==> config.mk <==
export PLATFORM = ihp-sg13g2
export DESIGN_NAME = div_arbiter
export DESIGN_NICKNAME = d
export VERILOG_FILES = /design/src/rtl/div_arbiter.sv
export SDC_FILE = /design/constraint.sdc
export NUM_CORES = 1
export LEC_CHECK = 0
export BUFFER_PORTS_ARGS = -buffer_cell sg13g2_buf_2
export CAP_MARGIN = 20
export CORE_UTILIZATION = 45
export CTS_CLUSTER_SIZE = 8
export DETAILED_ROUTE_END_ITERATION = 10
export GPL_ROUTABILITY_DRIVEN = 0
export PLACE_DENSITY = 0.79
export SETUP_SLACK_MARGIN = 0.5
export SYNTH_ARGS = -nofsm -noshare
export SYNTH_HDL_FRONTEND = slang
export SYNTH_SLANG_ARGS = --single-unit
==> constraint.sdc <==
create_clock -name clk -period 1.2 [get_ports clk]
set_input_delay 0 -clock clk [delete_from_list [all_inputs] [get_ports clk]]
set_output_delay 0 -clock clk [all_outputs]
set_load 0.05 [all_outputs]
==> src/rtl/div_arbiter.sv <==
// Round-robin arbiter that shares one sequential divider among NREQ requesters.
// Captures the winner's operands, starts the divider and returns quotient with done/err.
//
// state | meaning
// IDLE  | waiting for any req; grants the round-robin winner and latches operands
// CHECK | rejects a zero divisor without starting the divider
// ISSUE | pulses div_start and clears the timer
// WAIT  | waits for div_valid or timer == TIMEOUT
// RESP  | pulses done/err to the owner, advances the round-robin pointer
module div_arbiter #(
    parameter int NREQ    = 4,
    parameter int WIDTH   = 10,
    parameter int TIMEOUT = 63
) (
    input  logic                  clk,
    input  logic                  rst_n,
    input  logic [NREQ-1:0]       req,
    input  logic [NREQ*WIDTH-1:0] dividend_in,
    input  logic [NREQ*WIDTH-1:0] divisor_in,
    output logic [NREQ-1:0]       gnt,
    output logic [NREQ-1:0]       done,
    output logic [NREQ-1:0]       err,
    output logic [WIDTH-1:0]      q_out,
    output logic                  div_start,
    output logic [WIDTH-1:0]      div_a,
    output logic [WIDTH-1:0]      div_b,
    input  logic                  div_valid,
    input  logic [WIDTH-1:0]      div_q
);

    localparam int IW = (NREQ > 1) ? $clog2(NREQ) : 1;
    localparam int TW = (TIMEOUT > 1) ? $clog2(TIMEOUT + 1) : 1;

    typedef enum logic [2:0] {
        IDLE  = 3'd0,
        CHECK = 3'd1,
        ISSUE = 3'd2,
        WAIT  = 3'd3,
        RESP  = 3'd4
    } state_t;

    state_t          state;
    logic [IW-1:0]   rr_ptr;
    logic [IW-1:0]   idx;
    logic [TW-1:0]   timer;
    logic            err_flag;
    logic [WIDTH-1:0] q_cap;

    logic [WIDTH-1:0] dvd [NREQ];
    logic [WIDTH-1:0] dvs [NREQ];
    logic [IW-1:0]    winner;
    logic             found;

    always_comb begin
        for (int i = 0; i < NREQ; i++) begin
            dvd[i] = dividend_in[i*WIDTH +: WIDTH];
            dvs[i] = divisor_in[i*WIDTH +: WIDTH];
        end
    end

    // First set request scanning upward from rr_ptr with wrap-around.
    always_comb begin
        logic [IW:0]   sum;
        logic [IW-1:0] pos;
        winner = '0;
        found  = 1'b0;
        sum    = '0;
        pos    = '0;
        for (int k = 0; k < NREQ; k++) begin
            sum = {1'b0, rr_ptr} + (IW+1)'(k);
            if (sum >= (IW+1)'(NREQ)) begin
                sum = sum - (IW+1)'(NREQ);
            end
            pos = sum[IW-1:0];
            if (!found && req[pos]) begin
                found  = 1'b1;
                winner = pos;
            end
        end
    end

    always_ff @(posedge clk or negedge rst_n) begin
        if (!rst_n) begin
            state     <= IDLE;
            rr_ptr    <= '0;
            idx       <= '0;
            timer     <= '0;
            err_flag  <= 1'b0;
            q_cap     <= '0;
            q_out     <= '0;
            div_a     <= '0;
            div_b     <= '0;
            div_start <= 1'b0;
            gnt       <= '0;
            done      <= '0;
            err       <= '0;
        end else begin
            gnt       <= '0;
            done      <= '0;
            err       <= '0;
            div_start <= 1'b0;
            case (state)
                IDLE: begin
                    if (found) begin
                        gnt[winner] <= 1'b1;
                        idx         <= winner;
                        div_a       <= dvd[winner];
                        div_b       <= dvs[winner];
                        state       <= CHECK;
                    end
                end
                CHECK: begin
                    if (div_b == '0) begin
                        err_flag <= 1'b1;
                        state    <= RESP;
                    end else begin
                        state <= ISSUE;
                    end
                end
                ISSUE: begin
                    div_start <= 1'b1;
                    timer     <= '0;
                    state     <= WAIT;
                end
                WAIT: begin
                    // A valid in the timeout cycle still counts as success.
                    if (div_valid) begin
                        q_cap    <= div_q;
                        err_flag <= 1'b0;
                        state    <= RESP;
                    end else if (timer == TW'(TIMEOUT)) begin
                        err_flag <= 1'b1;
                        state    <= RESP;
                    end else begin
                        timer <= timer + 1'b1;
                    end
                end
                RESP: begin
                    done[idx] <= 1'b1;
                    err[idx]  <= err_flag;
                    if (!err_flag) begin
                        q_out <= q_cap;
                    end
                    if (idx == IW'(NREQ - 1)) begin
                        rr_ptr <= '0;
                    end else begin
                        rr_ptr <= idx + 1'b1;
                    end
                    state <= IDLE;
                end
                default: state <= IDLE;
            endcase
        end
    end

endmodule

; ---- After elaboration in Yosys (flattened, before gate mapping)
; Index checks and enable logic that the tools add are counted.
[totals]
ff_bits = 67
ram_bits = 0
memories = 0
mem_bits_ro = 0
input_bits = 97
word_cells = 115
latchBits = 0
[classes]
div = 0
add_sub_neg = 9
n_shift = 0
muxes = 48
magnitude_cmp = 13
n_reduce_logical = 18
eq_ne = 11
n_bitwise = 3
mul = 0
[ops]
columns = cell, count
row1 = binary-select mux 10 bit (select 2 bit), 2
row2 = two-way mux 10 bit, 4
row3 = < comparator 2 x 3 -> 1 bit (second input constant), 6
row4 = two-way mux 2 bit, 9
row5 = two-way mux 4 bit, 4
row6 = two-way mux 1 bit, 14
row7 = greater-or-equal comparator 3 bit (second input constant), 4
row8 = two-way mux 3 bit, 4
row9 = two-way mux 6 bit, 2
row10 = case mux 3 bit (4 select lines), 1
row11 = case mux 6 bit (2 select lines), 1
row12 = logical NOT 10 bit, 1
row13 = binary-select mux 1 bit (select 2 bit), 4
row14 = inequality test 2 bit (second input constant), 4
row15 = AND reduction 2 bit, 4
row16 = subtractor 2 x 1 -> 2 bit (second input constant), 4
row17 = adder 2 x 2 -> 3 bit (second input constant), 2
row18 = adder 6 x 1 -> 6 bit (second input constant), 1
row19 = == test 3 x 2 -> 1 bit (second input constant), 2
row20 = == test 6 bit (second input constant), 1
row21 = AND reduction 3 bit, 2
row22 = logical AND 1 bit, 5
row23 = bitwise AND 4 bit, 1
row24 = demux 1 bit (select 2 bit), 2
row25 = other kinds (14), 18

; ---- Depth between registers and ports, before layout
; Gate-level depths: netlist (run 1).
[depth]
depth_word = 20
mapped_depth = 8
depth_no_buf = 5

; ---- Worst setup path before layout (run 1)
; OpenSTA, ideal clock, no wires.
[synth_timing]
path_type = register to register
from = reg timer[0]
to = reg timer[3]
slack_ps = 63
arrival_time_ps = 1021
path_stages_with_launch = 7
setup_time_ps = 117
period_less_slack_ps = 1137
t_required_ps = 1083
cell_sequence = dfrbpq_1 and3_1 buf_8 nand4_1 a21oi_2 mux2_1 nand2b_2
[synth_via]
elab_chain_len = 4
elab_cells_between_ends = 7
cone_classes = add/sub: 1 / eq/ne: 2 / mux: 3 / reduce/logical: 1
[synth_lines]
columns = item, line_no
row1 = from (decl), 45  ; logic [TW-1:0] timer;
row2 = from (signal assigned), 135  ; timer <= timer + 1'b1;
row3 = adder 6 x 1 -> 6 bit, 135
row4 = two-way mux 6 bit, 131  ; end else if (timer == TW'(TIMEOUT)) begin
row5 = two-way mux 6 bit, 127  ; if (div_valid) begin
row6 = case mux 6 bit (2 select lines), 102  ; case (state)
; Several ways; a longest one is shown, not always the timed one. The select of a mux whose other input is x is not followed.
; A chain may end at the register's enable or synchronous reset.

; ---- Worst setup path in the final report (run 1)
[layout_timing]
from = reg rr_ptr[0]
to = reg div_b[0]
[layout_via]
elab_chain_len = 18
elab_cells_between_ends = 42
cone_classes = add/sub: 7 / order compare: 4 / mux: 23 / bitwise: 1 / reduce/logical: 7
[layout_lines]
columns = item, line_no
row1 = from (decl), 43  ; logic [IW-1:0] rr_ptr;
row2 = from (signal assigned), 147  ; rr_ptr <= idx + 1'b1;
row3 = branches (longest 18 deep; another with adder 2 x 1 -> 3 bit), n/a
row4 = to (signal assigned), 108  ; div_b <= dvs[winner];
row5 = to (decl), 26  ; output logic [WIDTH-1:0] div_b,
; Several ways; the timed one is not identified. The select of a mux whose other input is x is not followed.

==> flow_metrics.env, run 1 <==
export IMPL_outcome="complete, but fails checks"
export IMPL_grt_pass1_vias=4400
export IMPL_synth_seq_area_share=0.527
export IMPL_drv_cap=0
export IMPL_rsz0062_at_grt="true"
export IMPL_syn_to_final_growth_pct=80.4
export IMPL_avgSynthCellArea_um2=17.2
export IMPL_clk_latency_ns=0.33
export IMPL_h_tree_depth=4
export IMPL_period_share=1.12
export IMPL_cp_startpoint="rr_ptr[0]"
export IMPL_num_vias=4802
export IMPL_worstHoldPathType="input port to flop"
export IMPL_drive_gt1_frac=0.391
export IMPL_worst_pin_slew_ns=0.244
export IMPL_synth_main_ff_cell="dfrbpq_1"
export IMPL_path_max_fanout=7
export IMPL_dieArea_mm2=0.0233
export IMPL_ys_ff_latch=67
export IMPL_io_buffers=139
export IMPL_cts_buffer_depth=2
export IMPL_worst_ir_drop_vdd_v=0.0243
export IMPL_die_w_um=153
export IMPL_drt_iter0_drc=574
export IMPL_slew_headroom=0.903
export IMPL_cp_end_kind="flop"
export IMPL_wl_per_cell_um=37.1
export IMPL_start_kind="flop"
export IMPL_clock_sinks=67
export IMPL_grt_overflow=0
export IMPL_fp_dieH_um=153
export IMPL_cts_inserted_buffers=17
export IMPL_mostFrequentLayoutCells="buf_2, dlygate4sd3_1, inv_1"
export IMPL_setup_viol=16
export IMPL_synth_cell_type_count=29
export IMPL_cts_tree="done"
export IMPL_fin_tns_setup_ns=-1.58
export IMPL_via_per_inst=6.81
export IMPL_p_leak_nw=282
export IMPL_post_place_ws_ns=-0.0696
export IMPL_fillers=358
export IMPL_diodes=0
export IMPL_nWellTaps=0
export IMPL_synth_area_leader_cell="dfrbpq_1"
export IMPL_skew_ns=0.00701
export IMPL_synth_warnings=1
export IMPL_synth_cells=363
export IMPL_core_mm2=0.0133
export IMPL_setup_slack_ns=-0.144
export IMPL_drtAntennaViolNets=0
export IMPL_post_route_min_period_ns=1.34
export IMPL_place_inst=533
export IMPL_r2r_start="rr_ptr[0]"
export IMPL_drv_slew=0
export IMPL_syn_nets=460
export IMPL_antenna_found_initial=0
export IMPL_cts_root_buf="buf_4"
export IMPL_grt_use_total=0.129
export IMPL_clk_pin_slew_ns=0.04
export IMPL_finalHoldViolCount=0
export IMPL_wl_um=26200
export IMPL_timing_fmax_mhz=744
export IMPL_utilization=0.846
export IMPL_final_nets=789
export IMPL_start_util=0.469
export IMPL_pwr_density_cell_mw_per_mm2=1120
export IMPL_grt_pass1_wl_um=33200
export IMPL_synth_top_area_share=0.527
export IMPL_rows=30
export IMPL_ys_top_cells_by_area="dfrbpq_1, mux2_1, a221oi_1, inv_1, o21ai_1"
export IMPL_grt_max_degree=17
export IMPL_drc_errors=0
export IMPL_worstHoldStart="dividend_in[8]"
export IMPL_final_cells=705
export IMPL_final_common_cell="buf_2"
export IMPL_worstPathRequired_ns=1.40
export IMPL_first_pass_iters=7
export IMPL_critPathKind="flop to flop"
export IMPL_holdWs_ns=0.0168
export IMPL_ios=140
export IMPL_drv_fanout=1
export IMPL_syn_cell_area_mm2=0.00623
export IMPL_arrival_ns=1.54
export IMPL_post_dp_hpwl_um=12300
export IMPL_violations="max-fanout violations, negative setup slack"
-- critical path, stage by stage (launching register included) --
cell	delay, ns
dfrbpq_2	0.20
nand2b_2	0.14
a221oi_1	0.26
nor2_2	0.14
buf_1	0.10
buf_4	0.09
a221oi_1	0.17
a22oi_1	0.12
-- path summary, 6_finish.rpt --
kind | endpoint | slack (ns) | depth (start not counted)
max | div_b[0] | -0.14 | 7
min | div_a[8] | 0.02 | 4
max reg2reg | div_b[0] | -0.14 | 7
min reg2reg | timer[5] | 0.31 | 2
max in group asynchronous | div_b[5] | 0.79 | 2
min in group asynchronous | timer[3] | 0.04 | 2
-- where the power goes --
part           switching, mW  internal [mW]  total [mW]
logic                   2.99           2.92        5.91
registers              0.580           4.32        4.90
clock network          0.755           1.06        1.81
total                   4.32           8.29        12.6
-- synth_stat cells, types with 8 or more instances --
library cell	n
a21o_1	11
a22oi_1	20
a21oi_1	24
and3_1	17
a221oi_1	23
mux2_1	21
nor2_1	12
dfrbpq_1	67
buf_1	19
nand2_1	8
o21ai_1	31
inv_1	54
-- timing repair --
action | in CTS | in global routing
setup endpoints to repair | 66 | 100
gates resized for setup | 61 | 97
setup buffers | 39 | 11
hold endpoints to repair | 36 | 1
pin swaps | 36 | 34
hold buffers | 89 | 1
-- routing by layer --
metal	part of all wire	up-vias	track usage	routed length [um]
Metal1	-	2019	-	-
Metal2	0.49	2283	0.344	12700
Metal3	0.35	494	0.167	9290
Metal4	0.16	6	0.0314	4080
Metal5	0.0018	-	0	48
-- kinds of logic after synthesis --
family	Yosys count	synth area share
buf+inv	80	0.0828
compound gates	110	0.193
flops	67	0.527
xor+xnor	1	0.00233
simple gates	84	0.133
mux	21	0.0612
-- area by class of cell --
| class | instances | area [um^2] | share of cell area |
|---|---|---|---|
| clock buffer | 19 | 406 | 0.0362 |
| clock inverter | 13 | 70.8 | 0.00630 |
| inverter | 54 | 305 | 0.0271 |
| multi-input combinational | 216 | 2600 | 0.231 |
| sequential | 67 | 3320 | 0.295 |
| timing repair buffer | 336 | 4540 | 0.404 |
-- registers in the layout, indices dropped and copies added (netlist names), 2 cells and up --
name / count
gnt: 4
rr_ptr: 2
div_a: 10
done: 4
timer: 6
err: 4
q_out: 10
q_cap: 10
div_b: 10
state: 3
idx: 2
-- metrics by stage --
stage	power, mW	area [um^2]
CTS	11.0	10500
global placement	8.24	7860
floorplan	7.30	6500
finish	12.6	11200
global route	13.0	11200
detailed placement	8.37	7870
(Power assumes the default switching activity.)
==> inputs of run 2 (changes only) <==
--- a/config.mk
+++ b/config.mk
@@ -12,7 +12,7 @@
 export DETAILED_ROUTE_END_ITERATION = 10
 export GPL_ROUTABILITY_DRIVEN = 0
 export PLACE_DENSITY = 0.79
-export SETUP_SLACK_MARGIN = 0.5
+export SETUP_SLACK_MARGIN = 0.2
 export SYNTH_ARGS = -nofsm -noshare
 export SYNTH_HDL_FRONTEND = slang
 export SYNTH_SLANG_ARGS = --single-unit
==> run 2 against run 1 <==
Against the previous run:
- the run still ends with max-fanout violations, negative setup slack unresolved
- combinational power shrank 28%
- critical path depth stayed put
- utilization decreased by 8.0 points
- routed wire length is 22% lower
- power decreased by 15%
- via count shrank 12%
==> flow_metrics.env, run 2 (same netlist as run 1, synthesis figures left out) <==
export IMPL_cts_tree="done"
export IMPL_timing_fmax_mhz=797
export IMPL_violations="max-fanout violations, negative setup slack"
export IMPL_core_mm2=0.0133
export IMPL_rsz0062_at_grt="true"
export IMPL_post_dp_hpwl_um=12400
export IMPL_pwr_density_cell_mw_per_mm2=1050
export IMPL_path_max_fanout=5
export IMPL_grt_pass1_wl_um=29600
export IMPL_worstPathRequired_ns=1.40
export IMPL_worst_ir_drop_vdd_v=0.00929
export IMPL_rows=30
export IMPL_dpl_cell_area_mm2=0.00772
export IMPL_period_share=1.05
export IMPL_drv_slew=0
export IMPL_antenna_found_initial=0
export IMPL_diodes=0
export IMPL_first_pass_iters=5
export IMPL_setup_viol=5
export IMPL_start_util=0.469
export IMPL_p_leak_nw=311
export IMPL_clk_pin_slew_ns=0.03
export IMPL_final_nets=769
export IMPL_critPathKind="flop to flop"
export IMPL_finalHoldViolCount=0
export IMPL_num_vias=4207
export IMPL_stdcell_area_mm2=0.0102
export IMPL_final_common_cell="buf_2"
export IMPL_via_per_inst=6.14
export IMPL_die_w_um=153
export IMPL_start_kind="flop"
export IMPL_arrival_ns=1.45
export IMPL_clock_sinks=67
export IMPL_cts_inserted_buffers=17
export IMPL_wl_per_cell_um=30.0
export IMPL_min_delay_path_depth=5
export IMPL_finalPower_mw=10.7
export IMPL_outcome="complete, but fails checks"
export IMPL_drv_fanout=1
export IMPL_cts_buffer_depth=2
export IMPL_drc_errors=0
export IMPL_h_tree_depth=4
export IMPL_mostFrequentLayoutCells="buf_2, dlygate4sd3_1, inv_1"
export IMPL_syn_to_final_growth_pct=63.3
export IMPL_grt_max_degree=17
export IMPL_worstRegToRegCells=7
export IMPL_io_buffers=139
export IMPL_cp_end_kind="flop"
export IMPL_grt_use_total=0.113
export IMPL_cts_root_buf="buf_4"
export IMPL_dieArea_mm2=0.0233
export IMPL_ios=140
export IMPL_worst_pin_slew_ns=0.231
export IMPL_drv_cap=0
export IMPL_fp_dieH_um=153
export IMPL_drive_gt1_frac=0.328
export IMPL_fin_tns_setup_ns=-0.128
export IMPL_post_route_min_period_ns=1.25
export IMPL_drt_iter0_drc=439
export IMPL_utilization=0.766
export IMPL_wl_um=20500
export IMPL_clk_latency_ns=0.33
export IMPL_skew_ns=0.00550
export IMPL_worstHoldPathType="input port to flop"
export IMPL_grt_overflow=0
export IMPL_post_place_ws_ns=-0.0220
export IMPL_setup_slack_ns=-0.0543
export IMPL_grt_pass1_vias=4091
export IMPL_nWellTaps=0
export IMPL_drtAntennaViolNets=0
export IMPL_slew_headroom=0.908
run 2: cell count changes in the layout (fill, tap and decap cells not counted), moves of 4 or more:
| cell | delta |
|---|---|
| nor3_2 | -4 |
| nor3_1 | +4 |
| buf_4 | -13 |
| buf_16 | -5 |
| dfrbpq_2 | -9 |
| dfrbpq_1 | +9 |
| buf_8 | -35 |
| a21oi_2 | -4 |
| a21oi_1 | +4 |
| buf_2 | +30 |
run 2: cell type report:
type / count / area (um^2)
repair buffers: 316 / 3590
fillers: 469 / 3110
clock inverters: 13 / 70.8
flip-flops and latches: 67 / 3300
inverters: 54 / 299
multi-input cells: 216 / 2500
clock buffers: 19 / 406
run 2: final timing paths:
check / slack (ns) / to / from
min in group asynchronous: 0.28 / idx[1] / rst_n
max in group asynchronous: 0.48 / q_cap[6] / rst_n
worst min register to register: 0.30 / timer[2] / timer[2]
worst max register to register: -0.05 / div_a[6] / rr_ptr[0]
worst max-delay path: -0.05 / div_a[6] / rr_ptr[0]
worst min-delay path: 0.04 / div_b[6] / divisor_in[16]
run 2: critical path, cell delays in order, from the launching register on:
cell      delay (ns)
dfrbpq_2        0.20
nand2b_2        0.13
a221oi_1        0.20
nor2_2          0.11
buf_2           0.11
buf_1           0.08
a221oi_1        0.19
a22oi_1         0.09
run 2: routing by layer:
metal | routed length [um] | vias up | GRT usage
Metal5 | 18 | - | 0
Metal4 | 2250 | 4 | 0.0135
Metal3 | 8100 | 314 | 0.157
Metal1 | - | 1975 | -
Metal2 | 10100 | 1914 | 0.303
run 2: stage by stage:
| stage | cells | hold WS (ns) |
|---|---|---|
| final | 685 | 0.0366 |
| after global routing | 685 | 0.0272 |
| after detailed placement | 531 | 0.192 |
| after global placement | 531 | 0.194 |
| after CTS | 673 | -0.0832 |
| after floorplan | 363 | 0.0970 |
run 2: power by group:
| group | total, mW | internal (mW) | switching [mW] |
|---|---|---|---|
| Clock | 1.74 | 1.05 | 0.681 |
| Combinational | 4.23 | 1.76 | 2.48 |
| Sequential | 4.71 | 4.29 | 0.423 |
run 2: timing repair:
item                       4_1_cts  5_1_grt
setup endpoints to repair       34       62
hold endpoints to repair        34        1
setup buffers                   24        8
hold buffers                    86        4
gates resized for setup         32       28
pin swaps                       24       22
